File: src/rtl/fetch_unit.sv
// Instruction fetch stage: walks a PC through an asynchronous program memory and
// holds one fetched word in an output register with a valid/ready handshake.
module fetch_unit #(
  parameter int ADDR_WIDTH = 8,
  parameter int DATA_WIDTH = 15
) (
  input  logic                  clk,
  input  logic                  rst_n,
  input  logic                  start,
  input  logic                  stop,
  input  logic                  jump_en,
  input  logic [ADDR_WIDTH-1:0] jump_addr,
  output logic [ADDR_WIDTH-1:0] rom_addr,
  input  logic [DATA_WIDTH-1:0] rom_data,
  output logic [DATA_WIDTH-1:0] instr,
  output logic [ADDR_WIDTH-1:0] instr_pc,
  output logic                  instr_valid,
  input  logic                  instr_ready,
  output logic                  pc_wrap,
  output logic                  running
);

  localparam logic [0:0] IDLE = 1'b0;
  localparam logic [0:0] RUN  = 1'b1;

  localparam logic [ADDR_WIDTH-1:0] PC_MAX = '1;

  logic [0:0]            state;
  logic [0:0]            state_next;
  logic [ADDR_WIDTH-1:0] pc;
  logic                  slot_free;
  logic                  handshake;
  logic                  fetch;
  logic                  flush;

  assign slot_free = !instr_valid || instr_ready;
  assign handshake = instr_valid && instr_ready;
  // A fetch needs RUN, no stop, no redirect and room in the output register.
  assign fetch     = (state == RUN) && !stop && !jump_en && slot_free;
  assign flush     = (state == RUN) && jump_en;

  assign rom_addr  = pc;
  assign running   = (state == RUN);

  // NOTE: default assignment first so every path drives state_next (no latch).
  always_comb begin
    state_next = state;
    if (stop) begin
      state_next = IDLE;
    end else if ((state == IDLE) && start) begin
      state_next = RUN;
    end
  end

  // NOTE: sequential state uses non-blocking assignments only.
  always_ff @(posedge clk or negedge rst_n) begin
    if (!rst_n) begin
      state <= IDLE;
    end else begin
      state <= state_next;
    end
  end

  always_ff @(posedge clk or negedge rst_n) begin
    if (!rst_n) begin
      pc      <= '0;
      pc_wrap <= 1'b0;
    end else begin
      if (jump_en) begin
        pc <= jump_addr;
      end else if (fetch) begin
        pc <= pc + ADDR_WIDTH'(1);
      end
      pc_wrap <= fetch && (pc == PC_MAX);
    end
  end

  // Output word register: a redirect in RUN flushes it, a completed handshake
  // without a replacement fetch empties it, otherwise it holds (stall).
  always_ff @(posedge clk or negedge rst_n) begin
    if (!rst_n) begin
      instr       <= '0;
      instr_pc    <= '0;
      instr_valid <= 1'b0;
    end else if (fetch) begin
      instr       <= rom_data;
      instr_pc    <= pc;
      instr_valid <= 1'b1;
    end else if (flush || handshake) begin
      instr_valid <= 1'b0;
    end
  end

endmodule

File: config.mk
export PLATFORM = asap7
export DESIGN_NAME = fetch_unit
export DESIGN_NICKNAME = d
export VERILOG_FILES = /design/src/rtl/fetch_unit.sv
export SDC_FILE = /design/constraint.sdc
export NUM_CORES = 1
export LEC_CHECK = 0
export BUFFER_PORTS_ARGS = -buffer_cell BUFx2_ASAP7_75t_R
export CAP_MARGIN = 30
export CORE_MARGIN = 1.2
export CORE_UTILIZATION = 40
export CORNER = BC
export CTS_CLUSTER_SIZE = 25
export DETAILED_ROUTE_END_ITERATION = 16
export GPL_ROUTABILITY_DRIVEN = 0
export PLACE_DENSITY = 0.66
export SLEW_MARGIN = 20
export SYNTH_ARGS = -nofsm -noshare
export SYNTH_HDL_FRONTEND = slang
export SYNTH_SLANG_ARGS = --single-unit
File: constraint.sdc
# times in ps, capacitances in fF
create_clock -name clk -period 195 [get_ports clk]
set_clock_uncertainty 5 [all_clocks]
set_input_delay 29.25 -clock clk [delete_from_list [all_inputs] [get_ports clk]]
set_output_delay 29.25 -clock clk [all_outputs]
set_load 2 [all_outputs]
# Yosys cells after proc, flatten, opt, wreduce, memory -nomap -nowiden
# Index checks and enable logic that the tools add are counted.
dict set report classes {
  add_sub_neg 1
  mul 0
  div_mod_pow 0
  magnitude_cmp 0
  eq_ne 1
  shifts 0
  muxes 6
  n_bitwise 1
  n_reduce_logical 15
}
# cell count
set op_table {}
lappend op_table {{$mux W8} 2}
lappend op_table {{$add A8 B1 Y8 const B} 1}
lappend op_table {{$eq A8 B8 Y1 const B} 1}
lappend op_table {{$logic_and A1 B1 Y1} 7}
lappend op_table {{$reduce_bool A2 Y1} 3}
lappend op_table {{$mux W1} 4}
lappend op_table {{$logic_not A1 Y1} 3}
lappend op_table {{$logic_or A1 B1 Y1} 2}
lappend op_table {{$not A1 Y1} 1}
dict set report word_totals {
  register_bits 34
  latchBits 0
  ramBits 0
  romBits 0
  output_inout_bits 34
  memories 0
}

# Logic depth before layout (Yosys ltp)
# Gate-level depths: netlist of the first run.
dict set report logic_depth {
  word_depth 6
  depth_mapped 6
  ltp_nobuf 4
}

# Worst setup path after synthesis of the first run
# No wires, ideal clock.
dict set report synth_timing {
  path_type {reg-to-reg}
  start {reg state, in the netlist running}
  end {reg pc_wrap}
  setup_ps 14.6
  arrival_time_ps 150.7
  t_required_ps 175.4
  path_slack_ps 24.7
  stages_incl_launch_ff 7
  path_buffers 2
  cell_sequence {DFFASRHQNx1 > OR2x2 > BUFx6f > OR3x1 > BUFx6f > OR5x1 > INVx2}
}
dict set report synth_via {
  elab_chain_len 4
}
# element line_no
set synth_lines {}
lappend synth_lines {{start: declaration} 28} ;# logic [0:0] state;
lappend synth_lines {{start signal: assignment} 60} ;# state <= state_next;
lappend synth_lines {{$logic_and A1 B1 Y1 (3 in series)} 39} ;# assign fetch = (state == RUN) && !stop && !jump_en && slot_free;
lappend synth_lines {{$logic_and A1 B1 Y1} 74} ;# pc_wrap <= fetch && (pc == PC_MAX);
lappend synth_lines {{end signal: assignment} 74}
lappend synth_lines {{end: declaration} 19} ;# output logic pc_wrap,
# Every way passes these cells.
# A chain may end at the register's enable or synchronous reset.

# Worst setup path after layout of the first run
dict set report layout_timing {
  start {reg instr_valid}
  end {reg instr[4]}
}
dict set report layout_via {
  elab_chain_len 3
}
# element line_no
set layout_lines {}
lappend layout_lines {{start: declaration} 17} ;# output logic instr_valid,
lappend layout_lines {{start signal: assignment} 84} ;# instr_valid <= 1'b0;
lappend layout_lines {{start signal: assignment} 88} ;# instr_valid <= 1'b1;
lappend layout_lines {{start signal: assignment} 90} ;# instr_valid <= 1'b0;
lappend layout_lines {{$logic_not A1 Y1} 36} ;# assign slot_free = !instr_valid || instr_ready;
lappend layout_lines {{$logic_or A1 B1 Y1} 36}
lappend layout_lines {{$logic_and A1 B1 Y1} 39}
lappend layout_lines {{end signal: assignment} 86} ;# instr <= rom_data;
lappend layout_lines {{end: declaration} 15} ;# output logic [DATA_WIDTH-1:0] instr,
# Every way passes these cells.

==> reports/results.txt, run 1 <==
Worst Path Required -> 214 ps
Max FO, Critical Path -> 12
total track usage -> 6.01%
DRT iter0 DRCs -> 77
Core Util, Final -> 56.0%
Avg Inst Size Synth -> 0.144 µm²
DRC Markers -> 0
Die Wd -> 10.2 µm
total of max-cap violations -> 0
pwr dens -> 22700 nW/µm²
crit path launch type -> register
TritonRoute pass-1 iters -> 3
M3 WL -> 219 µm
# setup viols final -> 0
area grow syn2layout -> 34.8%
WP data arrival -> 196 ps
share of flip-flops with an asynchronous set or reset -> 100%
TNS Setup -> 0 ps
sequential area share after synthesis -> 53.5%
Slew @ Worst Pin -> 108 ps
commonest non-fill, non-tap cells in the layout -> 71 x BUFx2, 37 x INVx1, 34 x DFFASRHQNx1, 34 x TIEHIx1, 20 x AND2x2
post_cts resized -> 0
largest net degree at the start of global routing -> 35
CTS root buf -> BUFx2
max-slew violation count -> 0
port bufs -> 62
wirelength, routed -> 483 µm
first-pass GRT wire length -> 775 µm
HP Class -> input port to asynchronous set/reset pin
via count -> 1770
GR Overflow Total -> 0
initial core utilization -> 41.6%
endpoint type of the worst setup path -> register
H-tree depth -> 2
Nets -> 298
cts bufs inserted -> 5
Mapped Area -> 24.1 µm²
die area -> 103 µm²
io pins -> 63
ANT cells -> 0
yosys warns -> 1
fill count -> 345
dpl hpwl -> 375 µm
crit path kind -> register to register
number of register bits inferred by synthesis -> 34
hold_buf cts -> 3
Clock transition at path regs -> 23 ps
crit share post-route -> 90.5%
Max IR drop VDD -> 0.00372 V
vias per cell -> 5.43
outcome -> completed
CTS sink cnt -> 34
core area -> 58.0 µm²
vias in the first global route -> 1745
post-synth cell types -> 27
DRT M2 WL -> 166 µm
most common cell after layout, fill and taps aside -> BUFx2
share of cells above drive strength 1 -> 43.3%
Max Buffers Root-to-Sink -> 2
antenna-violating nets left -> 0
row count -> 28
Wirelength per Cell -> 1.48 µm
post-route minimum period -> 177 ps
M4 Routed Length -> 43 µm
Hold Fails Final Rpt -> 0
unrepaired setup endpoints after global routing -> no
top_reg_cell synth -> DFFASRHQNx1
CTS tree -> built
Fmax -> 5.66 GHz
post-CTS setup buffer count -> 0
Mapped Cells -> 167
Worst-Skew Late Latency -> 38 ps
Die Y -> 10.2 µm
Slew HR -> 66.2%
Leak Pwr -> 14.9 nW
registers in the layout (all words and copies together), names as in the netlist:
signal / count
instr_valid: 1
rom_addr: 8
instr: 15
pc_wrap: 1
running: 1
instr_pc: 8
synthesized netlist by cell type (all sizes together) (2+ instances only):
master / count / area [µm²]
INV: 38 / 1.68
DFFASRHQN: 34 / 12.9
AND2: 20 / 1.75
AO21: 19 / 1.66
OA21: 10 / 1.02
NAND2: 8 / 0.700
BUF: 7 / 0.685
OR3: 5 / 0.437
OR4: 4 / 0.408
XNOR2: 4 / 0.642
AND3: 2 / 0.175
AO221: 2 / 0.292
NOR2: 2 / 0.233
OR2: 2 / 0.175
OR5: 2 / 0.233
cells by family (layout without fill, tap and decap cells):
| group | Yosys count | after routing | synth area share, % |
|---|---|---|---|
| buffers and inverters | 45 | 115 | 9.80 |
| other | 1 | 34 | 0.181 |
| AND/OR/NAND/NOR | 46 | 46 | 18.3 |
| flip-flops | 34 | 34 | 53.5 |
| AO/OA/AOI/OAI | 37 | 37 | 15.6 |
| XOR/XNOR | 4 | 4 | 2.66 |
final cells by class:
class | instances | area [µm²] | area share [%]
Clock buffer | 8 | 0.846 | 2.60
Inverter | 38 | 1.68 | 5.16
Multi-Input combinational cell | 87 | 8.81 | 27.1
Sequential cell | 34 | 12.9 | 39.7
Tap cell | 56 | 1.63 | 5.03
Tie cell | 34 | 1.49 | 4.58
Timing Repair Buffer | 69 | 5.15 | 15.8
layer usage:
metal  vias to the layer above  global-route usage, %  part of all wire, %
M1                         692                      -                    -
M2                         919                   12.0                   34
M3                         105                   11.3                   45
M4                          54                   2.40                  8.9
M5                           0                   4.08                   11
M6                           0                      0                    0
M7                           -                      0                    0
power breakdown:
group,internal [mW],switching (mW)
combinational,0.119,0.119
clock,0.0984,0.0864
sequential,0.289,0.0274
critical path, stage by stage, from the launching register on:
cell	delay (ps)
DFFASRHQNx1	52
NOR2x2	22
NOR3x2	26
BUFx3	27
AND2x2	18
AO21x1	11
through the flow:
stage	area, µm²	hold WS, ps	std cells	total power [mW]	setup slack, ps
after floorplan	25.5	7.35	200	0.470	24.7
after global placement	31.4	34.5	315	0.561	23.8
after detailed placement	31.4	34.6	315	0.563	23.7
after CTS	32.5	2.08	326	0.747	20.0
after global routing	32.5	1.19	326	0.767	14.0
final	32.5	0.576	326	0.739	18.4
final timing paths:
path / slack [ps] / endpoint / cells after the start / startpoint
max: 18 / instr[4]$_DFFE_PN0P_ / 5 / instr_valid$_DFFE_PN0P_
min: 0.6 / instr[7]$_DFFE_PN0P_ / 1 / rst_n
max reg2reg: 18 / instr[4]$_DFFE_PN0P_ / 5 / instr_valid$_DFFE_PN0P_
min reg2reg: 35 / instr_pc[0]$_DFFE_PN0P_ / 1 / instr_pc[0]$_DFFE_PN0P_
max in group asynchronous: 160 / instr_pc[3]$_DFFE_PN0P_ / 1 / rst_n
min in group clk: 2 / rom_addr[0]$_DFFE_PN0P_ / 2 / jump_addr[0]
(Power assumes the default switching activity.)
==> run 2, diff against run 1 <==
Settings changed: CELL_PAD_IN_SITES_DETAIL_PLACEMENT set to 1, CELL_PAD_IN_SITES_GLOBAL_PLACEMENT set to 2, CORE_UTILIZATION 40 to 32, PLACE_DENSITY 0.66 to not set, PLACE_DENSITY_LB_ADDON set to 0.1.
==> reports/results.txt, run 2 (synthesis results as in run 1) <==
Nets -> 300
Power Internal -> 0.471 mW
HP Class -> input port to asynchronous set/reset pin
commonest non-fill, non-tap cells in the layout -> 71 x BUFx2, 37 x INVx1, 34 x DFFASRHQNx1, 34 x TIEHIx1, 20 x AND2x2
die area -> 123 µm²
Psw -> 0.243 mW
Max Buffers Root-to-Sink -> 2
crit path launch type -> register
via count -> 1796
core area -> 71.9 µm²
cts bufs inserted -> 5
unrepaired setup endpoints after global routing -> no
GR Overflow Total -> 0
row count -> 31
total track usage -> 5.52%
antenna-violating nets left -> 0
Worst-Skew Late Latency -> 38 ps
Leak Pwr -> 15.0 nW
Wirelength per Cell -> 1.56 µm
DRC Markers -> 0
TritonRoute pass-1 iters -> 3
Worst Path Required -> 216 ps
vias per cell -> 5.38
endpoint type of the worst setup path -> register
first-pass GRT wire length -> 862 µm
Die Y -> 11.1 µm
TNS Setup -> 0 ps
crit share post-route -> 92.1%
Comb pwr share -> 33.4%
share of cells above drive strength 1 -> 43.8%
initial core utilization -> 33.5%
H-tree depth -> 2
ANT cells -> 0
DRT iter0 DRCs -> 57
dpl hpwl -> 403 µm
max reg flops -> 15
WP data arrival -> 201 ps
Hold Fails Final Rpt -> 0
post-route minimum period -> 180 ps
Max IR drop VDD -> 0.00414 V
io pins -> 63
most common cell after layout, fill and taps aside -> BUFx2
switch share -> 34.0%
Slew HR -> 65.0%
wirelength, routed -> 521 µm
CTS sink cnt -> 34
Setup WS pre-CTS -> 20.4 ps
Max FO, Critical Path -> 15
largest net degree at the start of global routing -> 35
max-slew violation count -> 0
outcome -> completed
# setup viols final -> 0
pwr dens -> 21800 nW/µm²
crit path kind -> register to register
area grow syn2layout -> 35.8%
Clk network pwr share -> 22.3%
worst setup margin -> 15.3 ps
Fmax -> 5.57 GHz
CTS tree -> built
Largest Register -> instr
Die Wd -> 11.1 µm
Clock transition at path regs -> 25 ps
Slew @ Worst Pin -> 112 ps
vias in the first global route -> 1786
CTS root buf -> BUFx2
total of max-cap violations -> 0
port bufs -> 62
post-CTS setup buffer count -> 0
Flop pwr share -> 44.3%
[run 2: cell count changes in the layout (fill, tap and decap cells not counted)]
| cell | change |
|---|---|
| BUFx12 | -1 |
| BUFx6f | +1 |
| INVx3 | +2 |
[run 2: layout make-up]
type / count / area (µm²)
Fill cell: 521 / 39.1
Clock buffer: 6 / 0.539
Clock inverter: 2 / 0.146
Inverter: 38 / 1.68
Tie cell: 34 / 1.49
Multi-Input combinational cell: 87 / 8.81
Sequential cell: 34 / 12.9
Timing Repair Buffer: 71 / 5.37
Tap cell: 62 / 1.81
[run 2: path summary, 6_finish.rpt]
kind / startpoint / endpoint / slack (ps) / cells past startpoint
hold reg to reg: instr_pc[0]$_DFFE_PN0P_ / instr_pc[0]$_DFFE_PN0P_ / 35 / 1
hold / removal: rst_n / instr[4]$_DFFE_PN0P_ / 1 / 1
setup reg to reg: running$_DFFE_PN0P_ / instr_pc[6]$_DFFE_PN0P_ / 15 / 5
max in group asynchronous: rst_n / running$_DFFE_PN0P_ / 160 / 1
min in group clk: jump_en / instr_valid$_DFFE_PN0P_ / 4 / 2
setup / recovery: running$_DFFE_PN0P_ / instr_pc[6]$_DFFE_PN0P_ / 15 / 5
[run 2: through the flow]
step | area (µm²) | hold slack (ps) | power, mW | utilization, % | cells
finish | 32.7 | 1.43 | 0.714 | 45.5 | 334
CTS | 32.7 | 2.64 | 0.723 | 45.5 | 334
global placement | 31.7 | 34.4 | 0.563 | 44.2 | 322
global route | 32.7 | 2.59 | 0.745 | 45.5 | 334
detailed placement | 31.7 | 35.1 | 0.565 | 44.2 | 322
floorplan | 25.5 | 7.35 | 0.470 | - | 200
[run 2: what timing repair did]
action,4_1_cts,5_1_grt
hold endpoints to repair,3,0
gates resized for setup,0,0
hold buffers,4,0
[run 2: worst max-delay path, cell delays in order, from the launching register on]
cell and delay [ps]:
DFFASRHQNx1 45, OR2x2 28, NOR3x2 33, BUFx6f 25
NAND2x1 9, OA21x2 17
[run 2: layer usage]
metal	routed length (µm)	GRT usage [%]	part of all wire, %	up-vias
M1	-	-	-	695
M2	228	12.8	44	966
M3	221	9.50	42	99
M4	45	2.84	8.6	36
M5	25	2.17	4.8	0
M6	0	0	0	0
M7	0	0	0	-
[run 2: power groups by stage]
stage	Clock (mW)	Sequential, mW	Combinational, mW
floorplan	0	0.320	0.150
global placement	0	0.323	0.240
CTS	0.162	0.317	0.244
finish	0.159	0.316	0.239
global route	0.171	0.320	0.255
detailed placement	0	0.324	0.241
==> run 3, diff against run 2 <==
Settings changed: CORE_UTILIZATION 32 to 35, PLACE_DENSITY set to 0.91, PLACE_DENSITY_LB_ADDON 0.1 to not set.
Clock period 195 ps to 230 ps, I/O delays scaled along.
==> reports/results.txt, run 3 (synthesis results as in run 1) <==
outcome -> completed
GR Overflow Total -> 0
Flop pwr share -> 46.1%
Placed Instance Area -> 31.4 µm²
Worst path max stage delay -> 52 ps
vias in the first global route -> 1774
most common cell after layout, fill and taps aside -> BUFx2
TritonRoute pass-1 iters -> 3
Clk network pwr share -> 19.9%
core area -> 66.5 µm²
unrepaired setup endpoints after global routing -> no
switch share -> 33.9%
TNS Setup -> 0 ps
post-route minimum period -> 185 ps
wirelength, routed -> 509 µm
via count -> 1712
endpoint type of the worst setup path -> register
io pins -> 63
die area -> 114 µm²
CTS root buf -> BUFx2
commonest non-fill, non-tap cells in the layout -> 69 x BUFx2, 37 x INVx1, 34 x DFFASRHQNx1, 34 x TIEHIx1, 20 x AND2x2
Leak Pwr -> 14.3 nW
total track usage -> 5.74%
Comb pwr share -> 34.0%
H-tree depth -> 2
DRT iter0 DRCs -> 20
CP cell instances -> NOR2x2, NOR3x2, BUFx6f, AND3x1, AO221x1
initial core utilization -> 36.3%
total of max-cap violations -> 0
Die Y -> 10.7 µm
post_cts resized -> 0
top layer in use -> M5
Pwr Total -> 0.584 mW
Max IR drop VDD -> 0.00307 V
M4 Routed Length -> 52 µm
pwr dens -> 18300 nW/µm²
DRT M2 WL -> 194 µm
Slowest cell on crit path -> DFFASRHQNx1
row count -> 30
post-route cell area -> 31.9 µm²
crit path launch type -> register
Worst Path Required -> 249 ps
max-slew violation count -> 0
DRC Markers -> 0
Max FO, Critical Path -> 19
Fmax -> 5.40 GHz
Power Internal -> 0.386 mW
antenna-violating nets left -> 0
Hold Fails Final Rpt -> 0
CTS sink cnt -> 34
CTS tree -> built
Nets -> 293
HP Class -> input port to register
vias per cell -> 5.27
M3 WL -> 227 µm
crit path kind -> register to register
Slew HR -> 65.2%
share of cells above drive strength 1 -> 42.3%
ANT cells -> 0
# setup viols final -> 0
cts bufs inserted -> 5
Psw -> 0.198 mW
WP data arrival -> 205 ps
Worst-Skew Late Latency -> 37 ps
first-pass GRT wire length -> 813 µm
Wirelength per Cell -> 1.57 µm
crit share post-route -> 80.5%
port bufs -> 62
Clock transition at path regs -> 23 ps
Max Buffers Root-to-Sink -> 2
largest net degree at the start of global routing -> 35
max reg flops -> 15
Slew @ Worst Pin -> 111 ps
hold_buf cts -> 0
Largest Register -> instr
area grow syn2layout -> 32.5%
post-CTS setup buffer count -> 0
Die Wd -> 10.7 µm
dpl hpwl -> 393 µm
[run 3: layer usage]
layer | vias to the layer above | GRT usage, %
M7 | - | 0
M6 | 0 | 0
M5 | 0 | 2.90
M4 | 35 | 3.01
M3 | 93 | 10.7
M2 | 902 | 11.7
M1 | 682 | -
[run 3: final timing paths]
kind                       slack [ps]                    start  depth (start not counted)                      end
max in group asynchronous         187                    rst_n                          1  rom_addr[6]$_DFFE_PN0P_
hold reg to reg                    35  instr_pc[0]$_DFFE_PN0P_                          1  instr_pc[0]$_DFFE_PN0P_
setup / recovery                   45  instr_valid$_DFFE_PN0P_                          5  rom_addr[6]$_DFFE_PN0P_
setup reg to reg                   45  instr_valid$_DFFE_PN0P_                          5  rom_addr[6]$_DFFE_PN0P_
hold / removal                      4                    start                          2      running$_DFFE_PN0P_
min in group asynchronous           7                    rst_n                          1  rom_addr[3]$_DFFE_PN0P_
[run 3: critical path: cells and delay by family, from the launching register on]
family          cells  cell delay (ps)
compound gates      1               15
buf+inv             1               26
flops               1               52
simple gates        3               71
[run 3: cell type report]
type | instances | area [µm²]
timing repair buffer | 64 | 4.75
inverter | 38 | 1.68
multi-input combinational | 87 | 8.81
clock inverter | 1 | 0.0729
clock buffer | 7 | 0.510
sequential | 34 | 12.9
tap | 60 | 1.75
fill | 486 | 34.5
tie | 34 | 1.49
[run 3: power groups by stage]
stage	sequential (mW)	clock, mW	combinational [mW]
after floorplan	0.272	0	0.127
after global placement	0.275	0	0.200
after detailed placement	0.276	0	0.201
after CTS	0.270	0.120	0.202
after global routing	0.272	0.126	0.211
final	0.269	0.116	0.199
[run 3: per-stage QoR]
stage,utilization (%),worst slack [ps],instances,hold slack [ps]
after floorplan,-,59.7,200,12.6
after global placement,47.2,45.2,317,34.3
after detailed placement,47.2,44.0,317,35.9
after CTS,48.0,43.5,325,2.51
after global routing,48.0,35.8,325,0.190
final,48.0,44.8,325,3.53
